`src/rtl/td4_pkg.sv`:
```
// Shared definitions for the TD4 sequencer: data width, FSM state encoding
// and the 4-bit opcode map.
package td4_pkg;
  localparam int DW = 4;

  typedef logic [DW-1:0] word_t;

  typedef enum logic [1:0] {
    ST_HALT = 2'd0,
    ST_RUN  = 2'd1,
    ST_LOAD = 2'd2
  } state_t;

  localparam logic [3:0] OP_ADD_A  = 4'b0000;
  localparam logic [3:0] OP_MOV_AB = 4'b0001;
  localparam logic [3:0] OP_IN_A   = 4'b0010;
  localparam logic [3:0] OP_MOV_A  = 4'b0011;
  localparam logic [3:0] OP_MOV_BA = 4'b0100;
  localparam logic [3:0] OP_ADD_B  = 4'b0101;
  localparam logic [3:0] OP_IN_B   = 4'b0110;
  localparam logic [3:0] OP_MOV_B  = 4'b0111;
  localparam logic [3:0] OP_OUT_B  = 4'b1001;
  localparam logic [3:0] OP_OUT_IM = 4'b1011;
  localparam logic [3:0] OP_JNC    = 4'b1110;
  localparam logic [3:0] OP_JMP    = 4'b1111;
endpackage

```
`src/rtl/td4_sequencer_if.sv`:
```
// Program-memory bus between the sequencer (master) and the instruction store (slave).
interface td4_sequencer_if;
  import td4_pkg::*;

  // No handshake: a write happens on the clock edge where mem_we is high, and
  // mem_opcode/mem_imm are a combinational read of mem_addr in the same cycle.
  word_t mem_addr;
  logic  mem_we;
  word_t mem_wopcode;
  word_t mem_wimm;
  word_t mem_opcode;
  word_t mem_imm;

  modport master (
    output mem_addr, mem_we, mem_wopcode, mem_wimm,
    input  mem_opcode, mem_imm
  );

  modport slave (
    input  mem_addr, mem_we, mem_wopcode, mem_wimm,
    output mem_opcode, mem_imm
  );
endinterface

```
`src/rtl/td4_alu_exec.sv`:
```
// Combinational decode/execute of one TD4 instruction: produces the next
// register values; the caller decides whether to commit them.
module td4_alu_exec
  import td4_pkg::*;
(
  input  word_t opcode,
  input  word_t imm,
  input  word_t a,
  input  word_t b,
  input  logic  carry,
  input  word_t pc,
  input  word_t in_port,
  output word_t a_next,
  output word_t b_next,
  output logic  carry_next,
  output word_t pc_next,
  output word_t out_next,
  output logic  out_we
);
  logic [DW:0] sum_a;
  logic [DW:0] sum_b;

  assign sum_a = {1'b0, a} + {1'b0, imm};
  assign sum_b = {1'b0, b} + {1'b0, imm};

  always_comb begin
    a_next     = a;
    b_next     = b;
    carry_next = 1'b0;
    pc_next    = pc + 4'd1;
    out_next   = b;
    out_we     = 1'b0;
    unique case (opcode)
      OP_ADD_A:  {carry_next, a_next} = sum_a;
      OP_ADD_B:  {carry_next, b_next} = sum_b;
      OP_MOV_A:  a_next = imm;
      OP_MOV_B:  b_next = imm;
      OP_MOV_AB: a_next = b;
      OP_MOV_BA: b_next = a;
      OP_IN_A:   a_next = in_port;
      OP_IN_B:   b_next = in_port;
      OP_OUT_B:  out_we = 1'b1;
      OP_OUT_IM: begin
        out_next = imm;
        out_we   = 1'b1;
      end
      OP_JMP:    pc_next = imm;
      // carry here is the flag left by the previous executed instruction
      OP_JNC:    if (!carry) pc_next = imm;
      default:   ;
    endcase
  end
endmodule

```
`src/rtl/td4_sequencer.sv`:
```
// TD4 sequencer: HALT/RUN/LOAD control, tick prescaler and architectural state.
// Optional build macro TD4_STEP_EN enables single-stepping from HALT on step rising edges.
module td4_sequencer
  import td4_pkg::*;
#(
  parameter int TICK_DIV = 0
) (
  input  logic                    clk,
  input  logic                    rst,
  input  logic                    run,
  input  logic                    step,
  input  logic                    load_en,
  input  word_t                   load_addr,
  input  word_t                   load_opcode,
  input  word_t                   load_imm,
  input  logic                    load_we,
  input  word_t                   in_port,
  output word_t                   out_port,
  td4_sequencer_if.master         mem,
  output word_t                   pc,
  output logic                    carry,
  output logic [1:0]              state
);
  localparam int PW = (TICK_DIV > 0) ? $clog2(TICK_DIV + 1) : 1;

  state_t        state_q, state_n;
  logic [PW-1:0] presc_q;
  word_t         pc_q, a_q, b_q, out_q;
  logic          carry_q;
  logic          tick, exec, enter_run, leave_load;

  word_t a_n, b_n, pc_n, out_n;
  logic  carry_n, out_we;

`ifdef TD4_STEP_EN
  logic step_q;

  always_ff @(posedge clk or posedge rst) begin
    if (rst) step_q <= 1'b0;
    else     step_q <= step;
  end
`else
  logic unused_step;
  assign unused_step = step;
`endif

  assign tick = (presc_q == PW'(TICK_DIV));

  always_ff @(posedge clk or posedge rst) begin
    if (rst) state_q <= ST_HALT;
    else     state_q <= state_n;
  end

  // Priority load_en > run > step; leaving RUN never executes on that edge.
  always_comb begin
    state_n    = state_q;
    enter_run  = 1'b0;
    leave_load = 1'b0;
    exec       = 1'b0;
    unique case (state_q)
      ST_HALT: begin
        if (load_en) state_n = ST_LOAD;
        else if (run) begin
          state_n   = ST_RUN;
          enter_run = 1'b1;
        end
`ifdef TD4_STEP_EN
        else if (step && !step_q) exec = 1'b1;
`endif
      end
      ST_RUN: begin
        if (load_en)   state_n = ST_LOAD;
        else if (!run) state_n = ST_HALT;
        else           exec    = tick;
      end
      ST_LOAD: begin
        if (!load_en) begin
          state_n    = ST_HALT;
          leave_load = 1'b1;
        end
      end
      default: state_n = ST_HALT;
    endcase
  end

  always_ff @(posedge clk or posedge rst) begin
    if (rst)                    presc_q <= '0;
    else if (enter_run)         presc_q <= '0;
    else if (state_q == ST_RUN) presc_q <= tick ? '0 : presc_q + 1'b1;
  end

  td4_alu_exec u_alu (
    .opcode     (mem.mem_opcode),
    .imm        (mem.mem_imm),
    .a          (a_q),
    .b          (b_q),
    .carry      (carry_q),
    .pc         (pc_q),
    .in_port    (in_port),
    .a_next     (a_n),
    .b_next     (b_n),
    .carry_next (carry_n),
    .pc_next    (pc_n),
    .out_next   (out_n),
    .out_we     (out_we)
  );

  always_ff @(posedge clk or posedge rst) begin
    if (rst) begin
      pc_q    <= '0;
      a_q     <= '0;
      b_q     <= '0;
      carry_q <= 1'b0;
      out_q   <= '0;
    end else if (leave_load) begin
      pc_q <= '0;
    end else if (exec) begin
      pc_q    <= pc_n;
      a_q     <= a_n;
      b_q     <= b_n;
      carry_q <= carry_n;
      if (out_we) out_q <= out_n;
    end
  end

  // Reset leaves state=HALT and pc=0, so the bus reads address 0 with no write.
  always_comb begin
    mem.mem_addr    = pc_q;
    mem.mem_we      = 1'b0;
    mem.mem_wopcode = '0;
    mem.mem_wimm    = '0;
    if (state_q == ST_LOAD) begin
      mem.mem_addr    = load_addr;
      mem.mem_we      = load_we;
      mem.mem_wopcode = load_opcode;
      mem.mem_wimm    = load_imm;
    end
  end

  assign out_port = out_q;
  assign pc       = pc_q;
  assign carry    = carry_q;
  assign state    = state_q;
endmodule
```
`src/flat_wrapper.sv`:
```
// flat-port wrapper written by rule: the top's interface ports become plain ports
module td4_sequencer_flat import td4_pkg::*;
#(
  parameter int TICK_DIV = 0
)
  (clk, rst, run, step, load_en, load_addr, load_opcode, load_imm, load_we, in_port, out_port, pc, carry, state, mem_mem_addr, mem_mem_we, mem_mem_wopcode, mem_mem_wimm, mem_mem_opcode, mem_mem_imm);
  td4_sequencer_if mem_i ();
  input  logic clk;
  input  logic rst;
  input  logic run;
  input  logic step;
  input  logic load_en;
  input  word_t load_addr;
  input  word_t load_opcode;
  input  word_t load_imm;
  input  logic load_we;
  input  word_t in_port;
  output word_t out_port;
  output word_t pc;
  output logic carry;
  output logic [1:0] state;
  output wire logic [$bits(mem_i.mem_addr)-1:0] mem_mem_addr;
  output wire logic [$bits(mem_i.mem_we)-1:0] mem_mem_we;
  output wire logic [$bits(mem_i.mem_wopcode)-1:0] mem_mem_wopcode;
  output wire logic [$bits(mem_i.mem_wimm)-1:0] mem_mem_wimm;
  input wire logic [$bits(mem_i.mem_opcode)-1:0] mem_mem_opcode;
  input wire logic [$bits(mem_i.mem_imm)-1:0] mem_mem_imm;
  assign mem_mem_addr = mem_i.mem_addr;
  assign mem_mem_we = mem_i.mem_we;
  assign mem_mem_wopcode = mem_i.mem_wopcode;
  assign mem_mem_wimm = mem_i.mem_wimm;
  assign mem_i.mem_opcode = mem_mem_opcode;
  assign mem_i.mem_imm = mem_mem_imm;
  td4_sequencer #(.TICK_DIV(TICK_DIV)) u_core (.clk(clk), .rst(rst), .run(run), .step(step), .load_en(load_en), .load_addr(load_addr), .load_opcode(load_opcode), .load_imm(load_imm), .load_we(load_we), .in_port(in_port), .out_port(out_port), .mem(mem_i), .pc(pc), .carry(carry), .state(state));
endmodule
```
`config.mk`:
```
export PLATFORM = ihp-sg13g2
export DESIGN_NAME = td4_sequencer_flat
export DESIGN_NICKNAME = d
export VERILOG_FILES = /design/src/rtl/td4_pkg.sv /design/src/rtl/td4_sequencer_if.sv /design/src/rtl/td4_alu_exec.sv /design/src/rtl/td4_sequencer.sv /design/src/flat_wrapper.sv
export SDC_FILE = /design/constraint.sdc
export NUM_CORES = 1
export LEC_CHECK = 0
export BUFFER_PORTS_ARGS = -buffer_cell sg13g2_buf_2
export CAP_MARGIN = 20
export CORE_MARGIN = 24
export CORE_UTILIZATION = 53
export CTS_CLUSTER_DIAMETER = 200
export CTS_CLUSTER_SIZE = 7
export DETAILED_ROUTE_END_ITERATION = 10
export GPL_TIMING_DRIVEN = 0
export HOLD_SLACK_MARGIN = 0.03
export PLACE_DENSITY = 0.81
export SKIP_CTS_REPAIR_TIMING = 1
export SLEW_MARGIN = 30
export SYNTH_ARGS = -nofsm -noshare
export SYNTH_HDL_FRONTEND = slang
export SYNTH_SLANG_ARGS = --single-unit
```
`constraint.sdc`:
```
create_clock -name clk -period 1.2 [get_ports clk]
set_input_delay 0.06 -clock clk [delete_from_list [all_inputs] [get_ports clk]]
set_output_delay 0.06 -clock clk [all_outputs]
set_load 0.03 [all_outputs]
```
`ihp-sg13g2_excerpts/config.mk`:
```
# Some lines of ihp-sg13g2/config.mk
# The design's config.mk overrides what is set with ?=.
export DONT_USE_CELLS += \
sg13g2_lgcp_1 \
sg13g2_sighold \
sg13g2_slgcp_1 \
sg13g2_dfrbp_2
export IO_PLACER_V ?= Metal2
export IO_PLACER_H ?= Metal3
export MIN_ROUTING_LAYER    ?= Metal2
export MAX_ROUTING_LAYER    ?= Metal5
```
`ihp-sg13g2_excerpts/tech.lef`:
```
# Some lines of ihp-sg13g2/lef/sg13g2_tech.lef
LAYER Metal1
  TYPE ROUTING ;
  DIRECTION HORIZONTAL ;
  PITCH 0.42 ;
  WIDTH 0.16 ;
END Metal1
LAYER Metal2
  TYPE ROUTING ;
  DIRECTION VERTICAL ;
  PITCH 0.48 ;
  WIDTH 0.20 ;
END Metal2
LAYER Metal3
  TYPE ROUTING ;
  DIRECTION HORIZONTAL ;
  PITCH 0.42 ;
  WIDTH 0.20 ;
END Metal3
LAYER Metal4
  TYPE ROUTING ;
  DIRECTION VERTICAL ;
  PITCH 0.48 ;
  WIDTH 0.20 ;
END Metal4
LAYER Metal5
  TYPE ROUTING ;
  DIRECTION HORIZONTAL ;
  PITCH 0.42 ;
  WIDTH 0.20 ;
END Metal5
# Some lines of ihp-sg13g2/lef/sg13g2_stdcell.lef
SITE CoreSite
  CLASS CORE ;
  SIZE 0.48 BY 3.78 ;
END CoreSite
```
`ihp-sg13g2_excerpts/setRC.tcl`:
```
# Some lines of ihp-sg13g2/setRC.tcl
# Resistance in kohm and capacitance in pF, per um of wire. Final timing uses extracted values instead.
set_layer_rc -layer Metal2 -resistance 2.53519E-03 -capacitance 1.69121E-04
set_layer_rc -layer Metal3 -resistance 1.54329E-03 -capacitance 1.82832E-04
set_layer_rc -layer Metal4 -resistance 6.31424E-04 -capacitance 1.66454E-04
set_layer_rc -layer Metal5 -resistance 6.84051E-04 -capacitance 8.57431E-05
set_wire_rc -signal -resistance 2.07259E-03 -capacitance 1.73072E-04
set_wire_rc -clock -resistance 2.48603E-03 -capacitance 1.44812E-04
```
`ihp-sg13g2_excerpts/cells.lib`:
```
/* An excerpt, not the whole library; the values are those that the flow read. It holds, for a
   selection of cell families, the type with the most instances after synthesis of run 1. Some cells
   of the worst setup path after layout of run 1 are included. Some of that path's arcs have their
   delay table, in full. Where several tables fit an arc's edges, the slowest sets its delay; tables
   that set no delay on this path are left out. Other cells, attributes and tables are omitted. */
/* ihp-sg13g2/lib/sg13g2_stdcell_typ_1p20V_25C.lib */
library (sg13g2_stdcell_typ_1p20V_25C) {
  delay_model : table_lookup;
  capacitive_load_unit (1,pf);
  leakage_power_unit : "1pW";
  time_unit : "1ns";
  voltage_unit : "1V";
  nom_temperature : 25;
  nom_voltage : 1.2;
  operating_conditions (sg13g2_stdcell_typ_1p20V_25C) {
    process : 1;
    temperature : 25;
    voltage : 1.2;
  }
  lu_table_template (TIMING_DELAY_7x7ds1) {
    variable_1 : input_net_transition;
    variable_2 : total_output_net_capacitance;
  }
  cell (sg13g2_a21oi_1) {
    area : 9.072;
    cell_leakage_power : 114.477;
    pin (Y) {
      direction : "output";
      function : "!((A1*A2)+B1)";
    }
    pin (A1) {
      direction : "input";
      capacitance : 0.00301392;
      rise_capacitance : 0.00298592;
      fall_capacitance : 0.00304192;
    }
    pin (A2) {
      direction : "input";
      capacitance : 0.00304949;
      rise_capacitance : 0.00309582;
      fall_capacitance : 0.00300316;
    }
    pin (B1) {
      direction : "input";
      capacitance : 0.00287829;
      rise_capacitance : 0.0029488;
      fall_capacitance : 0.00280779;
    }
  }
  cell (sg13g2_a22oi_1) {
    area : 10.8486;
    pin (Y) {
      direction : "output";
      function : "!((A1*A2)+(B1*B2))";
      timing () {
        related_pin : "A1";
        timing_sense : negative_unate;
        timing_type : combinational;
        when : "(A2 * B1)";
        cell_fall (TIMING_DELAY_7x7ds1) {
          index_1 ("0.0186, 0.0966, 0.174, 0.3294, 0.6408, 1.263, 2.5074");
          index_2 ("0.001, 0.0234, 0.039, 0.0648, 0.108, 0.18, 0.3");
          values ( \
            "0.0444888, 0.13967, 0.203851, 0.309468, 0.486088, 0.779738, 1.26916", \
            "0.0760862, 0.181709, 0.246306, 0.351995, 0.528418, 0.822452, 1.31172", \
            "0.0964667, 0.219119, 0.286968, 0.394017, 0.570446, 0.864198, 1.35382", \
            "0.125164, 0.278817, 0.357611, 0.473245, 0.653671, 0.947439, 1.43627", \
            "0.165257, 0.368365, 0.467166, 0.605635, 0.80794, 1.11461, 1.60538", \
            "0.218782, 0.495993, 0.626001, 0.805434, 1.05386, 1.40935, 1.93562", \
            "0.289321, 0.667657, 0.847273, 1.08691, 1.41549, 1.86299, 2.49097" \
          );
        }
      }
    }
    pin (A1) {
      direction : "input";
      capacitance : 0.00310361;
      rise_capacitance : 0.00308057;
      fall_capacitance : 0.00312665;
    }
    pin (A2) {
      direction : "input";
      capacitance : 0.00309569;
      rise_capacitance : 0.00314706;
      fall_capacitance : 0.00304433;
    }
    pin (B1) {
      direction : "input";
      capacitance : 0.00303787;
      rise_capacitance : 0.00317505;
      fall_capacitance : 0.0029007;
    }
    pin (B2) {
      direction : "input";
      capacitance : 0.00301539;
      rise_capacitance : 0.00307879;
      fall_capacitance : 0.002952;
    }
  }
  cell (sg13g2_and2_2) {
    area : 10.8864;
    pin (X) {
      direction : "output";
      function : "(A*B)";
      timing () {
        related_pin : "B";
        timing_sense : positive_unate;
        timing_type : combinational;
        cell_rise (TIMING_DELAY_7x7ds1) {
          index_1 ("0.0186, 0.0966, 0.174, 0.3294, 0.6408, 1.263, 2.5074");
          index_2 ("0.001, 0.0468, 0.078, 0.1296, 0.216, 0.36, 0.6");
          values ( \
            "0.0863817, 0.164218, 0.208246, 0.280281, 0.400073, 0.599395, 0.931629", \
            "0.119986, 0.198528, 0.24261, 0.314469, 0.434329, 0.633674, 0.965843", \
            "0.144608, 0.224905, 0.269037, 0.341002, 0.460875, 0.660283, 0.993076", \
            "0.181627, 0.265615, 0.309697, 0.381248, 0.500942, 0.700111, 1.03208", \
            "0.235511, 0.327055, 0.370792, 0.442369, 0.561368, 0.760781, 1.09274", \
            "0.307934, 0.414085, 0.460001, 0.531162, 0.650285, 0.849322, 1.18049", \
            "0.403586, 0.532255, 0.582371, 0.656539, 0.775702, 0.97391, 1.30546" \
          );
        }
      }
    }
    pin (A) {
      direction : "input";
      capacitance : 0.00253864;
      rise_capacitance : 0.00254264;
      fall_capacitance : 0.00253463;
    }
    pin (B) {
      direction : "input";
      capacitance : 0.00255322;
      rise_capacitance : 0.00261141;
      fall_capacitance : 0.00249503;
    }
  }
  cell (sg13g2_dfrbpq_1) {
    area : 48.9888;
    cell_leakage_power : 510.516;
    pin (Q) {
      direction : "output";
      function : "IQ";
    }
    pin (CLK) {
      direction : "input";
      capacitance : 0.00276968;
      rise_capacitance : 0.00296935;
      fall_capacitance : 0.00253673;
    }
    pin (D) {
      direction : "input";
      capacitance : 0.00141962;
      rise_capacitance : 0.00140953;
      fall_capacitance : 0.00142972;
    }
    pin (RESET_B) {
      direction : "input";
      capacitance : 0.00508666;
      rise_capacitance : 0.00509659;
      fall_capacitance : 0.00507838;
    }
    ff (IQ,IQN) {
      clear : "RESET_B'";
      clocked_on : "CLK";
      next_state : "D";
    }
  }
  cell (sg13g2_mux2_1) {
    area : 18.144;
    pin (X) {
      direction : "output";
      function : "(!S*A0)+(S*A1)";
      timing () {
        related_pin : "S";
        timing_sense : negative_unate;
        timing_type : combinational;
        when : "(A0 * !A1)";
        cell_fall (TIMING_DELAY_7x7ds1) {
          index_1 ("0.0186, 0.0966, 0.174, 0.3294, 0.6408, 1.263, 2.5074");
          index_2 ("0.001, 0.0234, 0.039, 0.0648, 0.108, 0.18, 0.3");
          values ( \
            "0.138607, 0.204684, 0.240811, 0.299048, 0.395457, 0.555442, 0.821987", \
            "0.171992, 0.237997, 0.274246, 0.332492, 0.428918, 0.58914, 0.855724", \
            "0.193266, 0.259153, 0.295551, 0.353757, 0.450214, 0.610351, 0.876965", \
            "0.223782, 0.289763, 0.326061, 0.384371, 0.480781, 0.640974, 0.90745", \
            "0.268417, 0.334422, 0.370815, 0.429111, 0.525507, 0.685743, 0.952196", \
            "0.330238, 0.396961, 0.433315, 0.491585, 0.588106, 0.748273, 1.01484", \
            "0.412935, 0.481315, 0.517845, 0.576458, 0.672935, 0.833431, 1.0999" \
          );
        }
      }
    }
    pin (A0) {
      direction : "input";
      capacitance : 0.00278055;
      rise_capacitance : 0.00282301;
      fall_capacitance : 0.00273808;
    }
    pin (A1) {
      direction : "input";
      capacitance : 0.00288461;
      rise_capacitance : 0.0029269;
      fall_capacitance : 0.00284232;
    }
    pin (S) {
      direction : "input";
      capacitance : 0.00505031;
      rise_capacitance : 0.00509659;
      fall_capacitance : 0.00500403;
    }
  }
  cell (sg13g2_nand2_1) {
    area : 7.2576;
    cell_leakage_power : 81.2456;
    pin (Y) {
      direction : "output";
      function : "!(A*B)";
    }
    pin (A) {
      direction : "input";
      capacitance : 0.00288593;
      rise_capacitance : 0.00292764;
      fall_capacitance : 0.00284422;
    }
    pin (B) {
      direction : "input";
      capacitance : 0.00297812;
      rise_capacitance : 0.00309603;
      fall_capacitance : 0.0028602;
    }
  }
  cell (sg13g2_nor2_1) {
    area : 7.2576;
    cell_leakage_power : 82.9235;
    pin (Y) {
      direction : "output";
      function : "!(A+B)";
    }
    pin (A) {
      direction : "input";
      capacitance : 0.00304068;
      rise_capacitance : 0.00301218;
      fall_capacitance : 0.00306918;
    }
    pin (B) {
      direction : "input";
      capacitance : 0.00291906;
      rise_capacitance : 0.00299277;
      fall_capacitance : 0.00284534;
    }
  }
  cell (sg13g2_o21ai_1) {
    area : 9.072;
    cell_leakage_power : 126.64;
    pin (Y) {
      direction : "output";
      function : "!((A1+A2)*B1)";
    }
    pin (A1) {
      direction : "input";
      capacitance : 0.00337155;
      rise_capacitance : 0.00346418;
      fall_capacitance : 0.00327892;
    }
    pin (A2) {
      direction : "input";
      capacitance : 0.0033406;
      rise_capacitance : 0.00352754;
      fall_capacitance : 0.00315366;
    }
    pin (B1) {
      direction : "input";
      capacitance : 0.00320963;
      rise_capacitance : 0.00329962;
      fall_capacitance : 0.00311964;
    }
  }
}
```
Use of the excerpt's cells after synthesis of run 1
{"cell_type": "o21ai_1", "count": 27, "total_area_um2": 244.9}
{"cell_type": "dfrbpq_1", "count": 19, "total_area_um2": 930.8}
{"cell_type": "nand2_1", "count": 17, "total_area_um2": 123.4}
{"cell_type": "nor2_1", "count": 17, "total_area_um2": 123.4}
{"cell_type": "a21oi_1", "count": 16, "total_area_um2": 145.2}
{"cell_type": "mux2_1", "count": 13, "total_area_um2": 235.9}
{"cell_type": "a22oi_1", "count": 6, "total_area_um2": 65.1}
{"cell_type": "and2_2", "count": 1, "total_area_um2": 10.9}
{"cell_type": "other types (22)", "count": 101, "total_area_um2": 990.7}
{"cell_type": "total", "count": 217, "total_area_um2": 2870.2}

Slew, load and delay along the final worst setup path of run 1
Loads are pin plus wire capacitance. Wire resistance can move a delay away from a plain table lookup.
{"block": "layout_path_start", "path_type": "flip-flop to flip-flop", "launch_clk_at_ns": 0.1895}
{"cell_type": "dfrbpq_1", "pins": "CLK->Q", "edge_in_out": "rise->rise", "input_wire_delay_ns": 0.0000, "in_slew_ns": 0.0440, "fanout": 5, "load_pF": 0.0216, "cell_delay_ns": 0.2285}
{"cell_type": "a22oi_1", "pins": "A1->Y", "edge_in_out": "rise->fall", "input_wire_delay_ns": 0.0003, "in_slew_ns": 0.0947, "fanout": 2, "load_pF": 0.0090, "cell_delay_ns": 0.1129}
{"cell_type": "o21ai_1", "pins": "A2->Y", "edge_in_out": "fall->rise", "input_wire_delay_ns": 0.0001, "in_slew_ns": 0.0844, "fanout": 3, "load_pF": 0.0135, "cell_delay_ns": 0.1745}
{"cell_type": "and2_2", "pins": "B->X", "edge_in_out": "rise->rise", "input_wire_delay_ns": 0.0002, "in_slew_ns": 0.1668, "fanout": 3, "load_pF": 0.0180, "cell_delay_ns": 0.1720}
{"cell_type": "mux2_1", "pins": "S->X", "edge_in_out": "rise->fall", "input_wire_delay_ns": 0.0001, "in_slew_ns": 0.0553, "fanout": 1, "load_pF": 0.0029, "cell_delay_ns": 0.1600}
{"cell_type": "or4_1", "pins": "C->X", "edge_in_out": "fall->fall", "input_wire_delay_ns": 0.0000, "in_slew_ns": 0.0355, "fanout": 1, "load_pF": 0.0030, "cell_delay_ns": 0.1795}
{"block": "layout_capture", "arrival_ns": 1.2175, "required_time_ns": 1.2725, "slack_ns": 0.0550}

==> results of run 1 <==
-- worst min-delay path, delay by kind of cell --
family | cells | cell delay, ps
AOI/OAI and AO/OA | 1 | 30
buffers and inverters | 2 | 100
-- area by class of cell --
cell class / count / area (um^2)
plain buffers: 12 / 140
clock buffers: 5 / 72.6
clock inverters: 1 / 5.44
fillers: 259 / 1400
inverters: 15 / 81.6
multi-input cells: 171 / 1740
flip-flops and latches: 19 / 933
repair buffers: 71 / 619
-- cell usage in the layout (no fill, tap or decap), drive strengths merged --
cell type	synthesis	final
nand3	12	12
or2	1	1
mux2	13	13
nor2b	13	13
or3	1	1
nand2b	4	4
and2	15	15
a21o	1	1
o21ai	27	27
a21oi	17	17
nand2	17	17
nand4	1	1
nand3b	1	1
or4	3	3
a22oi	6	6
inv	15	16
dfrbpq	19	19
and3	2	2
nor4	7	7
nor2	17	17
nor3	6	6
xnor2	4	4
buf	12	88
a221oi	3	3
-- routing by layer --
metal | part of all wire [%] | global-route usage (%)
Metal2 | 50 | 16.5
Metal3 | 46 | 10.4
Metal4 | 4.2 | 0
Metal5 | 0 | 0
-- per-stage QoR --
stage	hold slack [ps]	util, %	cell area, um^2	total power [mW]
4_1_cts	37.6	69.9	3490	1.59
2_1_floorplan	150	-	2870	1.17
6_report	41.2	71.9	3590	1.60
3_5_place_dp	234	68.3	3410	1.29
3_3_place_gp	243	66.2	3310	1.27
5_1_grt	46.4	71.9	3590	1.67
-- power by group --
group          switching, mW  internal (mW)
registers             0.0310          0.897
logic                  0.203          0.163
clock network          0.151          0.156
-- flip-flops by register name, indices dropped and copies added (netlist names) --
register	cells
u_core.a_q	4
u_core.carry	1
u_core.b_q	4
u_core.state	2
u_core.out_port	4
u_core.pc	4
-- cells by family after synthesis --
logic type / after synthesis
flip-flops: 19
multiplexers: 13
AND/OR/NAND/NOR: 100
XOR/XNOR: 4
AO/OA/AOI/OAI: 54
buffers and inverters: 27
-- path summary, 6_finish.rpt --
| kind | slack [ps] | start | end |
|---|---|---|---|
| worst max-delay path | 60 | u_core.a_q[1] | u_core.a_q[3] |
| worst min-delay path | 40 | load_en | u_core.state[1] |
| worst max register to register | 60 | u_core.a_q[1] | u_core.a_q[3] |
| worst min register to register | 300 | u_core.state[0] | u_core.state[1] |
| max in group asynchronous | 680 | rst | u_core.carry |
| min in group asynchronous | 220 | rst | u_core.pc[2] |
==> impl_metrics.toml, run 1 <==
[run_status]
status = "finished clean"

[pwr]
power_density_nw_per_um2 = 446
leakagePower_nw = 108
ir_worst_vdd_mv = 5.82

[floorplanning]
chipWidth_um = 122
core_um2 = 5000
start_util_pct = 57.4
tap_cells = 0
rows = 18
die_h_um = 122
io_pins = 54
dieArea_um2 = 14800

[timing]
hold_viol = 0
setup_viol = 0
fmax_mhz = 873
relSlewSlack_pct = 90.8
setup_slack_ps = 55.0
drv_fanout = 0
layout_min_cycle_time_ps = 1140
setup_tns_ps = 0
worst_pin_slew_ps = 231
finalMaxSlewViolations = 0
fin_crit_sh_pct = 95.4
finClkSkew_ps = 6.80

[global_route]
grt_antenna_before_repair = 0
grt_usage_pct = 6.55
grt_pass1_wl_um = 10600
grt-ovfl-total = 0
grt_max_degree = 9
grt_pass1_vias = 1742

[synthesis]
synth.distinct_cells = 30
synthFlopType = "dfrbpq_1"
synth_top_cells_by_area = "dfrbpq_1 (32%), o21ai_1 (8.5%), mux2_1 (8.2%)"
ys_seq_elements = 19
yosysWarnings = 1
synthSimpleGateAreaFrac_pct = 31.4
synth_top_area_share_pct = 32.4
synth_xor_xnor_area_share_pct = 2.02
yosys-mux-area-fraction_pct = 8.22
synth_most_common_cell = "o21ai_1"
synth_compound_area_share_pct = 18.3
syn-num-nets = 247
seq_area_frac_synth_pct = 32.4
synth_area_per_cell_um2 = 13.2
netlist_area_um2 = 2870
synth_comb_area_leader = "simple AND/OR/NAND/NOR gates"
syn-instance-count = 217
synth_top_cell_by_area = "dfrbpq_1"
synth.top_cells.by_count = "o21ai_1 (27), dfrbpq_1 (19), nand2_1 (17), nor2_1 (17), a21oi_1 (16)"

[worst_setup_path]
start_kind = "flop"
path_depth = 5
cp.required_ps = 1270
path_buf_inv = 0
slowest_stage = "dfrbpq_1"
ff2ff_path_depth = 5
crit_chain = "a22oi_1 > o21ai_1 > and2_2 > mux2_1 > or4_1"
worstSetupPathType = "reg -> reg"
slowest_delay_ps = 230
cp-end-kind = "flop"
cp_top_family = "simple AND/OR/NAND/NOR gates"
crit_fanout = 5
worstPathArrival_ps = 1220

[worst_hold_path]
min_path_type = "in -> reg"
worstHoldPathCells = 3

[route]
ant_nets = 0
drcViolationCount = 0
drt-metal2-wl_um = 3510
first_pass_iters = 4
dr_wl_metal3_um = 3220
routed-wl-metal4_um = 297
num_vias = 1748
drt-total-wl_um = 7030
drt_iter0_drc = 96
wl_per_cell_um = 23.9
post_drt_via_cell_ratio = 5.95

[cells_and_area]
area_growth_pct = 25.2
drive_gt1_share_pct = 25.2
antenna_cells = 0
fin_nets = 325
fin_cells = 294

[cts]
tritoncts_num_sinks = 19
clk-insertion-delay-late_ps = 190
ctsRootBufferMaster = "buf_4"
cts_tree = "built"
clk_pin_slew_ps = 40
htree_levels = 2
cts_made_buffers = 5
cts.path.max_buffers = 2

[placed_design]
dp_cells = 280
hpwl_um = 5670
gp_congestion = 0.566
io_buffer_count = 48
place_ws_ps = -101

[job]
maxCapViolCount = 0
(Power assumes the default switching activity.)
==> inputs of run 2 (changes only) <==
CELL_PAD_IN_SITES_DETAIL_PLACEMENT = 0   (was not set)
CELL_PAD_IN_SITES_GLOBAL_PLACEMENT = 1   (was not set)
CORE_UTILIZATION = 40   (was 53)
PLACE_DENSITY = not set   (was 0.81)
PLACE_DENSITY_LB_ADDON = 0.1   (was not set)
==> impl_metrics.toml, run 2 (synthesis results as in run 1) <==
[run_status]
status = "finished clean"

[global_route]
grt_max_degree = 9
grt_antenna_before_repair = 0
grt_pass1_wl_um = 10900
grt_usage_pct = 5.50
grt-ovfl-total = 0
grt_pass1_vias = 1773

[timing]
drv_fanout = 0
setup_tns_ps = 0
fin_crit_sh_pct = 92.8
relSlewSlack_pct = 90.3
hold_viol = 0
layout_min_cycle_time_ps = 1110
finalMaxSlewViolations = 0
worst_pin_slew_ps = 244
fmax_mhz = 898
setup_slack_ps = 85.8
finClkSkew_ps = 4.53
setup_viol = 0

[floorplanning]
chipWidth_um = 133
io_pins = 54
dieArea_um2 = 17600
tap_cells = 0
core_um2 = 6710
start_util_pct = 42.8
die_h_um = 133
rows = 21

[route]
drcViolationCount = 0
drt_iter0_drc = 103
wl_per_cell_um = 24.5
drt-total-wl_um = 7290
post_drt_via_cell_ratio = 5.91
first_pass_iters = 4
ant_nets = 0
num_vias = 1754

[pwr]
sw_frac_of_total_pct = 24.1
p_comb_share_pct = 23.0
p_sw_uw = 387
internal_power_mw = 1.22
clkPwrFrac_pct = 19.0
p_total_mw = 1.60
leakagePower_nw = 208
seq_power_share_pct = 58.0
power_density_nw_per_um2 = 445
ir_worst_vdd_mv = 3.36

[cells_and_area]
final_util_pct = 53.7
fillers = 422
final_common_cell = "buf_2"
antenna_cells = 0
final_cell_area_um2 = 3600
area_growth_pct = 25.5
fin_nets = 328
layout_common_cells = "buf_2 (54), o21ai_1 (27), buf_1 (25)"
drive_gt1_share_pct = 24.9

[placed_design]
io_buffer_count = 48
hpwl_um = 5940
place_ws_ps = -107
placedInstanceArea_um2 = 3410
gp_congestion = 0.601

[worst_hold_path]
min_path_type = "in -> reg"
min_from = "load_en"

[worst_setup_path]
cp-end-kind = "flop"
crit_fanout = 5
start_kind = "flop"
crit_chain = "a22oi_1 > o21ai_1 > and2_2 > mux2_1 > or4_1"
path_buf_inv = 0
slowest_delay_ps = 230
worstPathArrival_ps = 1190
cp.required_ps = 1270
r2r-start = "u_core.a_q[1]"
cp_top_family = "simple AND/OR/NAND/NOR gates"
worstSetupPathType = "reg -> reg"
slowest_stage = "dfrbpq_1"
critPathLaunch = "u_core.a_q[1]"

[cts]
clk-insertion-delay-late_ps = 190
cts.path.max_buffers = 2
tritoncts_num_sinks = 19
clk_pin_slew_ps = 40
ctsRootBufferMaster = "buf_4"
cts_tree = "built"
htree_levels = 2
cts_made_buffers = 5

[job]
maxCapViolCount = 0
[run 2: metrics by stage]
stage / std cells / hold slack (ps)
floorplan: 217 / 150
global placement: 265 / 239
detailed placement: 280 / 237
CTS: 286 / 41.7
global route: 297 / 51.3
finish: 297 / 46.9
[run 2: tightest hold or removal path, cell delays in order]
cell and delay (ps):
buf_2 60, inv_1 40, a21oi_1 30
[run 2: worst paths after layout]
| kind | slack, ps | endpoint | cells past startpoint |
|---|---|---|---|
| min in group asynchronous | 220 | u_core.out_port[3] | 3 |
| min | 50 | u_core.state[1] | 3 |
| max reg2reg | 90 | u_core.a_q[3] | 5 |
| min reg2reg | 280 | u_core.state[0] | 1 |
| max in group asynchronous | 660 | u_core.b_q[1] | 4 |
| max | 90 | u_core.a_q[3] | 5 |
[run 2: cell type report]
class | count | area, um^2 | area share (%)
multi-input combinational | 171 | 1730 | 47.9
clock buffer | 5 | 72.6 | 2.01
inverter | 15 | 81.6 | 2.27
sequential | 19 | 934 | 25.9
buffer | 12 | 138 | 3.83
clock inverter | 1 | 5.44 | 0.151
timing repair buffer | 74 | 644 | 17.9
[run 2: power groups by stage]
stage / clock, mW / combinational (mW) / sequential, mW
after floorplan: 0 / 0.230 / 0.941
after global placement: 0 / 0.345 / 0.937
after detailed placement: 0 / 0.356 / 0.937
after CTS: 0.314 / 0.359 / 0.927
after global routing: 0.343 / 0.403 / 0.934
final: 0.305 / 0.369 / 0.930
[run 2: per-layer routing]
metal / up-vias / track usage (%) / wire (um) / share of wire (%)
Metal4: 2 / 0 / 123 / 1.7
Metal2: 787 / 12.3 / 3590 / 49
Metal5: - / 0 / 3 / 0.041
Metal3: 36 / 9.95 / 3570 / 49
Metal1: 929 / - / - / -
==> inputs of run 3 (changes only) <==
RECOVER_POWER = 50   (was not set)
==> impl_metrics.toml, run 3 (synthesis results as in run 1) <==
[worst_setup_path]
crit_fanout = 5
r2r-start = "u_core.a_q[1]"
worstSetupPathType = "reg -> reg"
critPathLaunch = "u_core.a_q[1]"
critical_path.endpoint = "u_core.a_q[3]"
cp-end-kind = "flop"
start_kind = "flop"
worstPathArrival_ps = 1190
cp.required_ps = 1270
timing.rr.end = "u_core.a_q[3]"
reg2reg_setup_slack_ps = 90
ff2ff_path_depth = 5

[route]
drt-metal2-wl_um = 3550
wl_per_cell_um = 24.5
routed-wl-metal4_um = 151
first_pass_iters = 4
drcViolationCount = 0
drt_iter0_drc = 105
num_vias = 1744
drt-total-wl_um = 7280
dr_wl_metal3_um = 3570
post_drt_via_cell_ratio = 5.87
ant_nets = 0

[cells_and_area]
final_cell_area_um2 = 3590
layout_common_cells = "buf_2 (46), buf_1 (33), o21ai_1 (27)"
final_common_cell = "buf_2"
fin_cells = 297
fin_nets = 328
area_growth_pct = 25.0
fillers = 421
antenna_cells = 0
drive_gt1_share_pct = 22.2
final_util_pct = 53.5

[floorplanning]
rows = 21
io_pins = 54
start_util_pct = 42.8
die_h_um = 133
dieArea_um2 = 17600
core_um2 = 6710
chipWidth_um = 133
tap_cells = 0

[timing]
setup_viol = 0
drv_fanout = 0
setup_slack_ps = 85.8
layout_min_cycle_time_ps = 1110
relSlewSlack_pct = 90.3
fmax_mhz = 897
finalMaxSlewViolations = 0
fin_crit_sh_pct = 92.9
hold_viol = 0
setup_tns_ps = 0
hold_slack_ps = 46.9
worst_pin_slew_ps = 244
finClkSkew_ps = 4.69

[cts]
clk_pin_slew_ps = 40
clk-insertion-delay-late_ps = 190
cts_tree = "built"
cts.path.max_buffers = 2
tritoncts_num_sinks = 19
htree_levels = 2
cts_made_buffers = 5
ctsRootBufferMaster = "buf_4"

[global_route]
grt_usage_pct = 5.50
grt_pass1_vias = 1773
grt_max_degree = 9
metal4_usage_pct = 0
use_metal2_pct = 12.3
busiest_layer = "Metal2"
metal3_usage_pct = 9.95
grt_pass1_wl_um = 10900
grt-ovfl-total = 0
grt_antenna_before_repair = 0

[job]
maxCapViolCount = 0

[pwr]
ir_worst_vdd_mv = 3.36
power_density_nw_per_um2 = 446
p_total_mw = 1.60
leakagePower_nw = 209

[placed_design]
hpwl_um = 5940
place_ws_ps = -107
io_buffer_count = 48
gp_congestion = 0.601
dp_cells = 280
placedInstanceArea_um2 = 3410

[run_status]
status = "finished clean"

[worst_hold_path]
min_path_type = "in -> reg"
==> run 3: worst max-delay path, cell delays in order, from the launching register on <==
cell and delay (ps):
dfrbpq_1 230, a22oi_1 110, o21ai_1 170, and2_2 160, mux2_1 160, or4_1 180
==> run 3: final cells by class <==
class                      count  area, um^2  share of cell area (%)
multi-input combinational    171        1730                    48.1
sequential                    19         934                    26.0
timing repair buffer          74         630                    17.5
buffer                        12         138                    3.84
inverter                      15        81.6                    2.28
clock buffer                   5        72.6                    2.02
clock inverter                 1        5.44                   0.152
==> run 3: how the worst min path moves through the flow <==
| stage | start | to | slack, ps | cells past startpoint |
|---|---|---|---|---|
| finish | load_en | u_core.state[1] | 50 | 3 |
| global route | load_en | u_core.state[1] | 50 | 3 |
| CTS | load_en | u_core.state[1] | 40 | 3 |
| detailed placement | load_en | u_core.state[1] | 240 | 3 |
| global placement | load_en | u_core.state[1] | 240 | 3 |
| floorplan | load_en | u_core.state[1] | 150 | 2 |
==> run 3: power breakdown <==
group | internal (mW) | switching, mW
logic | 0.162 | 0.205
registers | 0.898 | 0.0321
clock network | 0.156 | 0.149
total | 1.21 | 0.386
==> run 3: per-layer routing <==
layer   share of wire (%)  vias to the layer above
Metal5                  0                        -
Metal4                2.1                        0
Metal3                 49                       35
Metal2                 49                      780
Metal1                  -                      929
